## src/rtl/conv33_stream_ctrl_pkg.sv

```systemverilog
// Shared types for the 3x3 convolution stream controller: FSM states,
// kernel size and the window tag carried through the latency-matching delay line.
package conv33_ctrl_pkg;

    typedef enum logic [1:0] {
        IDLE   = 2'd0,
        STREAM = 2'd1,
        DRAIN  = 2'd2,
        DONE   = 2'd3
    } ctrl_state_t;

    localparam int KSIZE     = 3;
    // Tag coordinates are sized for the largest supported image edge (up to 2^16 - 1 pixels).
    localparam int TAG_DIM_W = 16;

    typedef struct packed {
        logic                 valid;
        logic [TAG_DIM_W-1:0] x;
        logic [TAG_DIM_W-1:0] y;
    } win_tag_t;

endpackage

```

## src/rtl/conv33_stream_ctrl_if.sv

```systemverilog
// Host-side handshake plus datapath strobes of the conv33 stream controller.
// master = host sequencer / datapath side, slave = controller.
interface conv33_stream_ctrl_if #(
    parameter int CW = 6,
    parameter int RW = 6
);
    logic          start;
    logic          busy;
    logic          done;
    logic          in_inst_input_read_valid;
    logic          out_inst_output_write_en;
    logic [CW-1:0] out_x;
    logic [RW-1:0] out_y;

    modport master (
        output start,
        input  busy,
        input  done,
        input  in_inst_input_read_valid,
        input  out_inst_output_write_en,
        input  out_x,
        input  out_y
    );

    modport slave (
        input  start,
        output busy,
        output done,
        output in_inst_input_read_valid,
        output out_inst_output_write_en,
        output out_x,
        output out_y
    );
endinterface

```

## src/rtl/conv33_stream_ctrl_delay.sv

```systemverilog
// Fixed-depth register delay line with synchronous reset to zero; depth 0 is a wire.
// Aligns the window tag with the datapath's input register latency.
module ctrl_delay_line
    import conv33_ctrl_pkg::*;
#(
    parameter int DEPTH = 1,
    parameter int WIDTH = $bits(win_tag_t)
) (
    input  logic             clk,
    input  logic             reset,
    input  logic [WIDTH-1:0] din,
    output logic [WIDTH-1:0] dout
);

    generate
        if (DEPTH == 0) begin : g_pass
            logic unused_clk_rst;
            assign unused_clk_rst = clk ^ reset;
            assign dout = din;
        end else begin : g_pipe
            logic [WIDTH-1:0] pipe_q [DEPTH];
            logic [WIDTH-1:0] pipe_d [DEPTH];

            always_comb begin
                pipe_d[0] = din;
                for (int i = 1; i < DEPTH; i++) begin
                    pipe_d[i] = pipe_q[i-1];
                end
            end

            always_ff @(posedge clk) begin
                for (int i = 0; i < DEPTH; i++) begin
                    if (reset) begin
                        pipe_q[i] <= '0;
                    end else begin
                        pipe_q[i] <= pipe_d[i];
                    end
                end
            end

            assign dout = pipe_q[DEPTH-1];
        end
    endgenerate

endmodule

```

## src/rtl/conv33_stream_ctrl.sv

```systemverilog
// Frame sequencer for the naive 3x3 convolution datapath: streams one raster image
// at one pixel per cycle and strobes write_en only for complete 3x3 windows.
module conv33_stream_ctrl
    import conv33_ctrl_pkg::*;
#(
    parameter int IMG_W  = 64,
    parameter int IMG_H  = 64,
    parameter int IN_LAT = 1,
    parameter int CW     = $clog2(IMG_W),
    parameter int RW     = $clog2(IMG_H)
) (
    input  logic                clk,
    input  logic                reset,
    conv33_stream_ctrl_if.slave ctrl
);

    localparam int DCW = (IN_LAT > 1) ? $clog2(IN_LAT) : 1;

    ctrl_state_t    state_q, state_d;
    logic [CW-1:0]  col_q, col_d;
    logic [RW-1:0]  row_q, row_d;
    logic [DCW-1:0] drain_q, drain_d;
    logic           rv_q, rv_d;
    logic           busy_q, busy_d;
    logic           done_q, done_d;
    win_tag_t       tag_q, tag_d;
    win_tag_t       tag_dly;
    logic           last_pix;
    logic [CW-1:0]  x_rel;
    logic [RW-1:0]  y_rel;

    always_comb begin
        state_d  = state_q;
        col_d    = col_q;
        row_d    = row_q;
        drain_d  = drain_q;
        last_pix = (col_q == CW'(IMG_W - 1)) && (row_q == RW'(IMG_H - 1));

        case (state_q)
            IDLE: begin
                col_d = '0;
                row_d = '0;
                if (ctrl.start) begin
                    state_d = STREAM;
                end
            end
            STREAM: begin
                if (col_q == CW'(IMG_W - 1)) begin
                    col_d = '0;
                    row_d = row_q + 1'b1;
                end else begin
                    col_d = col_q + 1'b1;
                end
                if (last_pix) begin
                    col_d = '0;
                    row_d = '0;
                    if (IN_LAT == 0) begin
                        state_d = DONE;
                    end else begin
                        state_d = DRAIN;
                        drain_d = DCW'(IN_LAT - 1);
                    end
                end
            end
            DRAIN: begin
                if (drain_q == '0) begin
                    state_d = DONE;
                end else begin
                    drain_d = drain_q - 1'b1;
                end
            end
            DONE:    state_d = IDLE;
            default: state_d = IDLE;
        endcase

        rv_d   = (state_d == STREAM);
        busy_d = (state_d == STREAM) || (state_d == DRAIN);
        done_d = (state_d == DONE);

        // Tag is computed for the pixel read next cycle, so it lines up with rv_q.
        x_rel = col_d - CW'(KSIZE - 1);
        y_rel = row_d - RW'(KSIZE - 1);
        tag_d = '0;
        if ((state_d == STREAM) && (col_d >= CW'(KSIZE - 1)) && (row_d >= RW'(KSIZE - 1))) begin
            tag_d.valid = 1'b1;
            tag_d.x     = TAG_DIM_W'(x_rel);
            tag_d.y     = TAG_DIM_W'(y_rel);
        end
    end

    always_ff @(posedge clk) begin
        if (reset) begin
            state_q <= IDLE;
            col_q   <= '0;
            row_q   <= '0;
            drain_q <= '0;
            rv_q    <= 1'b0;
            busy_q  <= 1'b0;
            done_q  <= 1'b0;
            tag_q   <= '0;
        end else begin
            state_q <= state_d;
            col_q   <= col_d;
            row_q   <= row_d;
            drain_q <= drain_d;
            rv_q    <= rv_d;
            busy_q  <= busy_d;
            done_q  <= done_d;
            tag_q   <= tag_d;
        end
    end

    ctrl_delay_line #(
        .DEPTH (IN_LAT),
        .WIDTH ($bits(win_tag_t))
    ) u_dly (
        .clk   (clk),
        .reset (reset),
        .din   (tag_q),
        .dout  (tag_dly)
    );

    logic tag_unused;
    assign tag_unused = ^{tag_dly.x[TAG_DIM_W-1:CW], tag_dly.y[TAG_DIM_W-1:RW]};

    assign ctrl.in_inst_input_read_valid = rv_q;
    assign ctrl.busy                     = busy_q;
    assign ctrl.done                     = done_q;
    assign ctrl.out_inst_output_write_en = tag_dly.valid;
    assign ctrl.out_x                    = tag_dly.x[CW-1:0];
    assign ctrl.out_y                    = tag_dly.y[RW-1:0];

endmodule

```

## src/flat_wrapper.sv

```systemverilog
// flat-port wrapper written by rule: the top's interface ports become plain ports
module conv33_stream_ctrl_flat import conv33_ctrl_pkg::*;
#(
    parameter int IMG_W  = 64,
    parameter int IMG_H  = 64,
    parameter int IN_LAT = 1,
    parameter int CW     = $clog2(IMG_W),
    parameter int RW     = $clog2(IMG_H)
)
  (clk, reset, ctrl_start, ctrl_busy, ctrl_done, ctrl_in_inst_input_read_valid, ctrl_out_inst_output_write_en, ctrl_out_x, ctrl_out_y);
  conv33_stream_ctrl_if #(.CW(CW), .RW(RW)) ctrl_i ();
  input  logic clk;
  input  logic reset;
  input wire logic [$bits(ctrl_i.start)-1:0] ctrl_start;
  output wire logic [$bits(ctrl_i.busy)-1:0] ctrl_busy;
  output wire logic [$bits(ctrl_i.done)-1:0] ctrl_done;
  output wire logic [$bits(ctrl_i.in_inst_input_read_valid)-1:0] ctrl_in_inst_input_read_valid;
  output wire logic [$bits(ctrl_i.out_inst_output_write_en)-1:0] ctrl_out_inst_output_write_en;
  output wire logic [$bits(ctrl_i.out_x)-1:0] ctrl_out_x;
  output wire logic [$bits(ctrl_i.out_y)-1:0] ctrl_out_y;
  assign ctrl_i.start = ctrl_start;
  assign ctrl_busy = ctrl_i.busy;
  assign ctrl_done = ctrl_i.done;
  assign ctrl_in_inst_input_read_valid = ctrl_i.in_inst_input_read_valid;
  assign ctrl_out_inst_output_write_en = ctrl_i.out_inst_output_write_en;
  assign ctrl_out_x = ctrl_i.out_x;
  assign ctrl_out_y = ctrl_i.out_y;
  conv33_stream_ctrl #(.IMG_W(IMG_W), .IMG_H(IMG_H), .IN_LAT(IN_LAT), .CW(CW), .RW(RW)) u_core (.clk(clk), .reset(reset), .ctrl(ctrl_i));
endmodule
```

## config.mk

```make
export PLATFORM = asap7
export DESIGN_NAME = conv33_stream_ctrl_flat
export DESIGN_NICKNAME = d
export VERILOG_FILES = /design/src/rtl/conv33_stream_ctrl_pkg.sv /design/src/rtl/conv33_stream_ctrl_if.sv /design/src/rtl/conv33_stream_ctrl_delay.sv /design/src/rtl/conv33_stream_ctrl.sv /design/src/flat_wrapper.sv
export SDC_FILE = /design/constraint.sdc
export NUM_CORES = 1
export LEC_CHECK = 0
export ABC_AREA = 1
export BUFFER_PORTS_ARGS = -buffer_cell BUFx3_ASAP7_75t_R
export CORE_MARGIN = 1
export CORE_UTILIZATION = 63
export CORNER = WC
export CTS_CLUSTER_DIAMETER = 25
export DETAILED_ROUTE_END_ITERATION = 7
export PLACE_DENSITY = 0.82
export SETUP_SLACK_MARGIN = 2.0
export SYNTH_ARGS = -nofsm -noshare
export SYNTH_HDL_FRONTEND = slang
export SYNTH_SLANG_ARGS = --single-unit
```

## constraint.sdc

```tcl
# times in ps, capacitances in fF
create_clock -name clk -period 1310 [get_ports clk]
set_input_delay 0 -clock clk [delete_from_list [all_inputs] [get_ports clk]]
set_output_delay 0 -clock clk [all_outputs]
set_load 1 [all_outputs]
```

## asap7_excerpts/config.mk

```make
# Excerpt of asap7/config.mk
# The design's config.mk overrides what is set with ?=.
export DONT_USE_CELLS          = *x1p*_ASAP7* *xp*_ASAP7*
export DONT_USE_CELLS          += SDF* ICG*
export PLACE_DENSITY ?= 0.60
export MIN_ROUTING_LAYER       ?= M2
export MIN_CLK_ROUTING_LAYER   ?= M4
export MAX_ROUTING_LAYER       ?= M7
```

## asap7_excerpts/tech.lef

```lef
# Excerpt of asap7/lef/asap7_tech_1x_201209.lef
LAYER M2
  TYPE ROUTING ;
  DIRECTION HORIZONTAL ;
  WIDTH 0.018 ;
  PITCH 0.045 0.036 ;
END M2
LAYER M3
  TYPE ROUTING ;
  DIRECTION VERTICAL ;
  PITCH 0.036 ;
  WIDTH 0.018 ;
END M3
LAYER M4
  TYPE ROUTING ;
  DIRECTION HORIZONTAL ;
  PITCH 0.048 ;
  WIDTH 0.024 ;
END M4
LAYER M5
  TYPE ROUTING ;
  DIRECTION VERTICAL ;
  PITCH 0.048 ;
  WIDTH 0.024 ;
END M5
LAYER M6
  TYPE ROUTING ;
  DIRECTION HORIZONTAL ;
  PITCH 0.064 ;
  WIDTH 0.032 ;
END M6
LAYER M7
  TYPE ROUTING ;
  DIRECTION VERTICAL ;
  PITCH 0.064 ;
  WIDTH 0.032 ;
  TYPE ROUTING ;
  DIRECTION VERTICAL ;
END M7
# Excerpt of asap7/lef/asap7sc7p5t_28_R_1x_220121a.lef
SITE asap7sc7p5t
  CLASS CORE ;
  SIZE 0.054 BY 0.270 ;
END asap7sc7p5t
```

## asap7_excerpts/setRC.tcl

```tcl
# Excerpt of asap7/setRC.tcl
# Resistance in kohm and capacitance in fF, per um of wire. Final timing uses extracted values instead.
set_layer_rc -layer M2 -resistance 4.62311E-02 -capacitance 1.84542E-01
set_layer_rc -layer M3 -resistance 3.63251E-02 -capacitance 1.53955E-01
set_layer_rc -layer M4 -resistance 2.03083E-02 -capacitance 1.89434E-01
set_layer_rc -layer M5 -resistance 1.93005E-02 -capacitance 1.71593E-01
set_layer_rc -layer M6 -resistance 1.18619E-02 -capacitance 1.76146E-01
set_layer_rc -layer M7 -resistance 1.25311E-02 -capacitance 1.47030E-01
set_wire_rc -signal -resistance 3.23151E-02 -capacitance 1.73323E-01
set_wire_rc -clock -resistance 5.13971E-02 -capacitance 1.44549E-01
```

## asap7_excerpts/cells.lib

```liberty
/* Excerpt of the cell library that the flow read, with its values unchanged. Cells: for some kinds
   of gate, the type with the most total area after synthesis. It also covers part of the worst
   setup path after synthesis. Some of that path's arcs have their delay table, with only the index
   points near the path's slews and loads. Units and nominal conditions, the same in each file, are
   given once. Everything else is left out. */
/* asap7/lib/NLDM/asap7sc7p5t_AO_RVT_SS_nldm_211120.lib.gz */
library (asap7sc7p5t_AO_RVT_SS_nldm_211120) {
  delay_model : table_lookup;
  capacitive_load_unit (1,ff);
  leakage_power_unit : "1pW";
  time_unit : "1ps";
  voltage_unit : "1V";
  nom_temperature : 100;
  nom_voltage : 0.63;
  operating_conditions (PVT_0P63V_100C) {
    process : 1;
    temperature : 100;
    voltage : 0.63;
  }
  cell (AOI21x1_ASAP7_75t_R) {
    area : 0.11664;
    leakage_power () {
      value : 1808.77;
    }
    pin (Y) {
      direction : output;
      function : "(!A1 * !B) + (!A2 * !B)";
    }
    pin (A1) {
      direction : input;
      capacitance : 1.02945;
    }
    pin (A2) {
      direction : input;
      capacitance : 0.885352;
    }
    pin (B) {
      direction : input;
      capacitance : 1.06635;
    }
  }
}
/* asap7/lib/NLDM/asap7sc7p5t_INVBUF_RVT_SS_nldm_220122.lib.gz */
library (asap7sc7p5t_INVBUF_RVT_SS_nldm_211120) {
  lu_table_template (delay_template_7x7_x1) {
    variable_1 : input_net_transition;
    variable_2 : total_output_net_capacitance;
  }
  cell (BUFx12f_ASAP7_75t_R) {
    area : 0.26244;
    pin (Y) {
      direction : output;
      function : "A";
      timing () {
        related_pin : "A";
        timing_sense : positive_unate;
        timing_type : combinational;
        cell_fall (delay_template_7x7_x1) {
          index_1 ("10, 20, 40");
          index_2 ("11.52, 23.04, 46.08");
          values ( \
            "28.969, 34.8363, 45.0602", \
            "32.5401, 38.3437, 48.5893", \
            "39.4659, 45.3064, 55.5714" \
          );
        }
      }
    }
    pin (A) {
      direction : input;
      capacitance : 2.17579;
    }
  }
  cell (INVx1_ASAP7_75t_R) {
    area : 0.04374;
    leakage_power () {
      value : 707.158;
    }
    pin (Y) {
      direction : output;
      function : "!A";
    }
    pin (A) {
      direction : input;
      capacitance : 0.578766;
    }
  }
}
/* asap7/lib/NLDM/asap7sc7p5t_SEQ_RVT_SS_nldm_220123.lib */
library (asap7sc7p5t_SEQ_RVT_SS_nldm_220123) {
  lu_table_template (delay_template_7x7) {
    variable_1 : input_net_transition;
    variable_2 : total_output_net_capacitance;
  }
  cell (DFFHQNx1_ASAP7_75t_R) {
    area : 0.2916;
    leakage_power () {
      value : 3148.24;
    }
    pin (QN) {
      direction : output;
      function : "IQN";
      timing () {
        related_pin : "CLK";
        timing_sense : non_unate;
        timing_type : rising_edge;
        cell_rise (delay_template_7x7) {
          index_1 ("5, 10");
          index_2 ("2.88, 5.76, 11.52");
          values ( \
            "89.0468, 110.158, 148.157", \
            "90.8545, 111.962, 149.964" \
          );
        }
      }
    }
    pin (CLK) {
      direction : input;
      capacitance : 0.446638;
    }
    pin (D) {
      direction : input;
      capacitance : 0.524726;
    }
    ff (IQN,IQNN) {
      clocked_on : "CLK";
      next_state : "!D";
    }
  }
}
/* asap7/lib/NLDM/asap7sc7p5t_SIMPLE_RVT_SS_nldm_211120.lib.gz */
library (asap7sc7p5t_SIMPLE_RVT_SS_nldm_211120) {
  lu_table_template (delay_template_7x7_x1) {
    variable_1 : input_net_transition;
    variable_2 : total_output_net_capacitance;
  }
  cell (AND3x1_ASAP7_75t_R) {
    area : 0.08748;
    pin (Y) {
      direction : output;
      function : "(A * B * C)";
      timing () {
        related_pin : "A";
        timing_sense : positive_unate;
        timing_type : combinational;
        cell_rise (delay_template_7x7_x1) {
          index_1 ("10, 20, 40");
          index_2 ("2.88, 5.76");
          values ( \
            "49.68, 68.6199", \
            "52.4902, 71.4648", \
            "58.3239, 77.2968" \
          );
        }
      }
    }
    pin (A) {
      direction : input;
      capacitance : 0.548668;
    }
    pin (B) {
      direction : input;
      capacitance : 0.511133;
    }
    pin (C) {
      direction : input;
      capacitance : 0.510343;
    }
  }
  cell (NAND2x1_ASAP7_75t_R) {
    area : 0.08748;
    pin (Y) {
      direction : output;
      function : "(!A) + (!B)";
      timing () {
        related_pin : "B";
        timing_sense : negative_unate;
        timing_type : combinational;
        cell_rise (delay_template_7x7_x1) {
          index_1 ("40, 80");
          index_2 ("0.72, 1.44");
          values ( \
            "23.1055, 29.3877", \
            "30.7731, 39.3122" \
          );
        }
      }
    }
    pin (A) {
      direction : input;
      capacitance : 0.924899;
    }
    pin (B) {
      direction : input;
      capacitance : 0.924444;
    }
  }
  cell (NOR2x1_ASAP7_75t_R) {
    area : 0.08748;
    leakage_power () {
      value : 1352.53;
    }
    pin (Y) {
      direction : output;
      function : "(!A * !B)";
    }
    pin (A) {
      direction : input;
      capacitance : 0.940205;
    }
    pin (B) {
      direction : input;
      capacitance : 0.955654;
    }
  }
  cell (NOR2x2_ASAP7_75t_R) {
    area : 0.1458;
    pin (Y) {
      direction : output;
      function : "(!A * !B)";
      timing () {
        related_pin : "B";
        timing_sense : negative_unate;
        timing_type : combinational;
        cell_rise (delay_template_7x7_x1) {
          index_1 ("10, 20, 40");
          index_2 ("1.44, 2.88");
          values ( \
            "13.7736, 18.5848", \
            "16.6781, 21.4803", \
            "20.7427, 27.0768" \
          );
        }
      }
    }
    pin (A) {
      direction : input;
      capacitance : 1.81013;
    }
    pin (B) {
      direction : input;
      capacitance : 1.92722;
    }
  }
}
```

-- Word-level counts from Yosys, hierarchy flattened
Memories as Yosys holds them, arrays and structs flattened.
Cells that the tools add are included.
- input port bits: 3
- memory bits (writable): 33
- logic and storage cells: 58
- output and inout port bits: 16
- register bits after elaboration: 51
- memories kept: 1
- memory list (name ; words ; width ; read ports ; clocked after memory_dff ; wr ports ; RTL line ; text):
    u_core.u_dly.g_pipe.pipe_q ; 1 ; 33 ; 1 ; 0 ; 1 ; conv33_stream_ctrl_delay.sv:21 ; logic [WIDTH-1:0] pipe_q [DEPTH];
- muxes and demuxes: 19
- bitwise gates (word level): 1
- $lt $le $gt $ge: 2
- add/sub/neg operators: 5
- equality and inequality tests: 9
- reduce and logical (&&, ||, !) cells: 9
- operator list (kind ; number):
    $mux 33 ; 2
    $reduce_or 33->1 ; 1
    $mux 6 ; 4
    $pmux 6 s2 ; 2
    $add 6x1->6 const B ; 2
    $eq 6x6->1 const B ; 2
    $ge 6x2->1 const B ; 2
    $sub 6x2->6 const B ; 2
    $eq 2x2->1 const B ; 4
    $pmux 2 s4 ; 1
    $mux 1 ; 6
    $mux 2 ; 3
    $eq 2x1->1 const B ; 2
    $logic_and 1x1->1 ; 3
    $logic_not 2->1 ; 1
    $ne 2x1->1 const B ; 1
    $pmux 1 s2 ; 1
    $reduce_and 2->1 ; 1
    $reduce_bool 2->1 ; 1
    $reduce_or 2->1 ; 1
    $logic_or 1x1->1 ; 1
    $not 1->1 ; 1
    $sub 1x1->1 const B ; 1

-- Logic depth before layout (Yosys ltp)
- depth after elaboration: 9
- gate-level depth with buffers: 11
- depth with buffers taken out: 10

-- By module
Synthesis repeated with hierarchy kept, for this count alone.
- cell total of the unflattened synthesis: 339
- area, all modules: 44.309 µm²
- modules (own cells, without submodules) (module ; cells each ; seq. area each (µm²) ; area each (µm²) ; instances):
    conv33_stream_ctrl ; 203 ; 8.748 ; 26.113 ; 1
    ctrl_delay_line ; 136 ; 9.623 ; 18.196 ; 1

-- Worst setup path before layout
No wires, ideal clock.
- path kind: reg2reg
- start: register u_core.col_q[0]
- end: register u_core.tag_q[17] (netlist bit)
- path slack: 843.0 ps
- stages on the path, launching flop included: 11
- data required time: 1280.0 ps
- path buffers: 1
- arrival time: 437.0 ps
- setup time: 30.0 ps
- clock period less this slack: 467.0 ps
- path through: DFFHQNx1 > NOR2x2 > NAND2x2 > NOR2x1 > NAND2x1 > AND3x1 > NOR3x1 > NOR2x2 > NAND2x2 > BUFx12f > NOR2x2
- word-level cells in the longest chain between the ends: 9
- elaborated cells between the ends (all ways): 19
- classes of those cells: add/sub (2); order compare (2); eq/ne (2); mux (8); bitwise (1); reduce/logical (4)
- ends and longest elaborated chain (what ; RTL line ; text):
    start, declared ; conv33_stream_ctrl.sv:20 ; logic [CW-1:0] col_q, col_d;
    start signal, assigned ; conv33_stream_ctrl.sv:103 ; col_q <= col_d;
    $add 6x1->6 or $eq 6x6->1 (tied branches) ; conv33_stream_ctrl.sv:52, conv33_stream_ctrl.sv:37, conv33_stream_ctrl.sv:48 ;
    $mux 6 or $logic_and 1x1->1 (tied branches) ; conv33_stream_ctrl.sv:48, conv33_stream_ctrl.sv:37 ;
    $mux 6 or $mux 2 (tied branches) ; conv33_stream_ctrl.sv:54 ; if (last_pix) begin
    $pmux 6 s2 or $pmux 2 s4 (tied branches) ; conv33_stream_ctrl.sv:39 ; case (state_q)
    $ge 6x2->1 or $eq 2x1->1 (tied branches) ; conv33_stream_ctrl.sv:84 ; if ((state_d == STREAM) && (col_d >= CW'(KSIZE - 1)) && (row_d >= RW'(KSIZE - 1))) begin
    $logic_and 1x1->1 (2 in a row) ; conv33_stream_ctrl.sv:84 ;
    $not 1->1 (no source line) ; n/a ;
    $reduce_or 2->1 (no source line) ; n/a ;
    end signal, assigned ; conv33_stream_ctrl.sv:109 ; tag_q <= tag_d;
    end, declared ; conv33_stream_ctrl.sv:26 ; win_tag_t tag_q, tag_d;
Several ways; a longest one is shown, not always the timed one.
A chain may end at the register's enable or synchronous reset.

-- Worst setup path after layout
- start: register u_core.state_q[1]
- end: register u_core.tag_q[1] (netlist bit)
- word-level cells in the longest chain between the ends: 7
- elaborated cells between the ends (all ways): 18
- classes of those cells: add/sub (1); order compare (2); eq/ne (4); mux (6); bitwise (1); reduce/logical (4)
- ends and longest elaborated chain (what ; RTL line ; text):
    start, declared ; conv33_stream_ctrl.sv:19 ; ctrl_state_t state_q, state_d;
    start signal, assigned ; conv33_stream_ctrl.sv:102 ; state_q <= state_d;
    $eq 2x1->1, or another cell as far along ; conv33_stream_ctrl.sv:39 ;
    $pmux 6 s2 or $pmux 2 s4 (tied branches) ; conv33_stream_ctrl.sv:39 ;
    $ge 6x2->1 or $eq 2x1->1 (tied branches) ; conv33_stream_ctrl.sv:84 ;
    $logic_and 1x1->1 (2 in a row) ; conv33_stream_ctrl.sv:84 ;
    $not 1->1 (no source line) ; n/a ;
    $reduce_or 2->1 (no source line) ; n/a ;
Several ways; a longest one is shown, not always the timed one.

-- The excerpt's cells in the synthesized netlist
- cells by type (cell ; number ; area of all instances (µm²)):
    DFFHQNx1 ; 43 ; 12.539
    NOR2x1 ; 39 ; 3.412
    NOR2x2 ; 15 ; 2.187
    INVx1 ; 36 ; 1.575
    AOI21x1 ; 11 ; 1.283
    AND3x1 ; 5 ; 0.437
    BUFx12f ; 1 ; 0.262
    NAND2x1 ; 3 ; 0.262
    types not in the excerpt (18) ; 60 ; 6.751
    total ; 213 ; 28.708

-- Slew, load and delay along the worst setup path after synthesis
No wires, ideal clock.
- path kind: reg2reg
- launch clock arrival: 0.0 ps
- arcs (cell ; arc ; edge in and out ; input transition (ps) ; load capacitance (fF) ; arc delay (ps) ; arrival at the output (ps)):
    DFFHQNx1 ; CLK to QN ; rise to rise ; 0.0 ; 4.10 ; 96.2 ; 96.2
    NOR2x2 ; A to Y ; rise to fall ; 75.1 ; 4.98 ; 44.7 ; 140.9
    NAND2x2 ; A to Y ; fall to rise ; 46.2 ; 4.78 ; 40.8 ; 181.7
    NOR2x1 ; B to Y ; rise to fall ; 50.2 ; 3.73 ; 41.5 ; 223.2
    NAND2x1 ; B to Y ; fall to rise ; 48.8 ; 0.55 ; 23.2 ; 246.4
    AND3x1 ; A to Y ; rise to rise ; 24.9 ; 3.10 ; 55.3 ; 301.7
    NOR3x1 ; B to Y ; rise to fall ; 52.5 ; 1.92 ; 37.0 ; 338.7
    NOR2x2 ; B to Y ; fall to rise ; 37.6 ; 2.28 ; 23.8 ; 362.5
    NAND2x2 ; A to Y ; rise to fall ; 30.1 ; 3.13 ; 20.7 ; 383.3
    BUFx12f ; A to Y ; fall to fall ; 29.8 ; 18.43 ; 39.4 ; 422.7
    NOR2x2 ; B to Y ; fall to rise ; 24.2 ; 0.52 ; 14.3 ; 437.0
- arrival time: 437.0 ps
- data required time: 1280.0 ps
- path slack: 843.0 ps

==> reports/results.ini <==
[run_status]
status=completed

[routing]
dr_wl_m4_um=36
postRouteAntennaNets=0
avgViaCountPerCell=5.45
dr.first_iter.drc_count=7
drt-total-wl_um=368
vias=1581
wl_m3_um=190
route.detailed.drc=0
wl_per_cell_um=1.27
drt_first_pass_iters=2
m2_length_um=132

[logic_synthesis]
netlist_area_um2=28.7
ys_warn_count=1
netlist.top_cell.by_area=DFFHQNx1
ys_ff_latch=43
synthTopCellsByCount=DFFHQNx1, NOR2x1, INVx1
syn-instance-count=213
ys_seq_area_share_pct=43.7
post-synth-top-count-cell=DFFHQNx1
synth_top_area_share_pct=43.7
synth_area_per_cell_um2=0.135
synth_ff_type=DFFHQNx1
synth_cell_type_count=26
synthTopCellsByArea=DFFHQNx1, NOR2x1, NOR2x2
synth-async-reset-ratio_pct=0
syn_nets=216

[hold_path]
hp-start=reset
worstHoldPathType=input port to flip-flop
holdPathStages=6
min_to=u_core.col_q[3]

[clocking]
clockRootBuffer=BUFx2
clkLatencyLatePin_ps=80
cts_tree=done
clockBufferDepth=2
path_clk_slew_ps=59
clkSinkCount=43
cts_buffers=5
cts_max_level=2
cts_setup_buffers=0

[timing]
finalHoldViolCount=0
setup_viol=0
holdWs_ps=25.9
setup_tns_ps=0
fmax_mhz=1650
finalCriticalPeriod_ps=606
skew_ps=7.33
fin_crit_sh_pct=46.3
rsz0062_at_grt=false
worstMarginPinSlew_ps=206
slew_violations=0
slew_headroom_pct=35.7

[layout]
antenna_cells=0
syn2layout_area_growth_pct=12.4
drive_gt1_share_pct=33.9
final_nets=244
stdcell_area_um2=32.3

[floorplan]
die_y_um=8.75
die_w_um=8.75
initial_utilization_pct=66.2
core_area_um2=43.4
fp-row-count=24
die-area_um2=76.6
boundaryPins=19

[run]
drv_cap=0

[global_route]
grtUsageTotal_pct=6.55
grt_overflow=0
grt_pass1_wl_um=642
grt_max_degree=20
grt_pass1_vias=1531

[setup_path]
crit_fanout=12
worstReg2RegEnd=u_core.tag_q[1]
timing.reg2reg.setup_slack_ps=704
r2r-start=u_core.state_q[1]
crit_required_ps=1368
rr_worst_depth=10
crit_type=flip-flop to flip-flop
cp.arrival_ps=664
worst_setup_path_start_kind=flip-flop
cp-end-kind=flip-flop

[pwr]
power.total_uw=48.8
ir_worst_vdd_mv=0.358
p_per_area_mw_per_mm2=1510
leakage_uw=0.419

[placed_design]
numPortBuffers=18
dpl_cell_area_um2=31.1
dp_hpwl_um=281
place.gp.congestion=0.493

==> how the worst max path moves through the flow <==
stage / end / from / cells past startpoint / slack [ps]
finish: u_core.tag_q[1] / u_core.state_q[1] / 10 / 704
global route: u_core.tag_q[3] / u_core.state_q[1] / 10 / 679
CTS: u_core.tag_q[3] / u_core.state_q[1] / 10 / 702
detailed placement: u_core.tag_q[16] / u_core.state_q[1] / 10 / 713
global placement: u_core.tag_q[16] / u_core.state_q[1] / 10 / 723
floorplan: u_core.tag_q[17] / u_core.col_q[0] / 10 / 843
==> placed cells by master (no fill, tap or decap) <==
cell,count
XNOR2x2,2
NOR2x2,15
INVx4,1
AND3x1,5
INVx3,3
OAI22x1,1
BUFx3,18
OR3x1,1
NAND2x1,3
XOR2x2,5
NOR3x1,1
BUFx2,14
OA211x2,1
INVx2,3
AND4x1,1
INVx1,36
OAI21x1,10
DFFHQNx1,43
NAND2x2,6
AO21x1,5
AOI21x1,11
NOR2x1,39
NAND3x1,4
OA21x2,2
AND2x2,12
==> layout make-up <==
class                           count  area, um^2
Clock buffer                        6       0.437
Clock inverter                      2       0.146
Fill cell                         208        11.1
Inverter                           41        1.91
Multi-Input combinational cell    124        13.7
Sequential cell                    43        12.5
Tap cell                           48        1.40
Timing Repair Buffer               26        2.16
==> power by group <==
part | internal, uW | leakage, uW | switching (uW)
registers | 30.7 | 0.109 | 0.329
logic | 1.48 | 0.302 | 2.14
clock network | 4.19 | 0.00778 | 9.57
total | 36.3 | 0.419 | 12.0
==> flip-flops by register name, summed over array words and instances, names as in the netlist <==
name / count
u_core.ctrl.in_inst_input_read_valid: 1
u_core.tag_q: 13
u_core.ctrl.done: 1
u_core.row_q: 6
u_core.u_dly.g_pipe.pipe_q: 13
u_core.state_q: 2
u_core.ctrl.busy: 1
u_core.col_q: 6
==> through the flow <==
step	setup WS, ps	cells	utilization (%)
after floorplan	843	213	-
after global placement	723	274	71.7
after detailed placement	713	274	71.7
after CTS	702	289	74.2
after global routing	679	290	74.4
final	704	290	74.4
==> kinds of logic after synthesis <==
group	Yosys count	share of synthesized area, %
and+or+nand+nor	87	32.1
buffers and inverters	46	8.63
DFF	43	43.7
AOI/OAI and AO/OA	30	11.7
xor gates and xnor gates	7	3.91
==> critical path: stages, from the launching register on <==
cell,delay (ps)
DFFHQNx1,175
INVx3,56
NOR2x2,53
INVx4,30
OAI22x1,55
NOR2x2,44
NAND2x2,30
NOR3x1,30
NOR2x2,25
NAND2x2,58
NOR2x2,23
==> timing repair <==
| action | CTS | global route |
|---|---|---|
| gates resized for setup | 0 | 0 |
| endpoints found under the hold margin | 22 | 1 |
| hold buffers | 7 | 1 |
| endpoints found under the setup margin | 0 | 0 |
==> per-layer routing <==
metal  GRT usage [%]  vias to the layer above  share of wire, %
M2              13.4                      820                36
M1                 -                      693                 -
M5              1.91                        0               2.2
M6                 0                        0                 0
M7                 0                        -                 0
M4              2.73                       12               9.8
M3              13.7                       56                52
No activity file was read; power rests on OpenSTA's default activity.
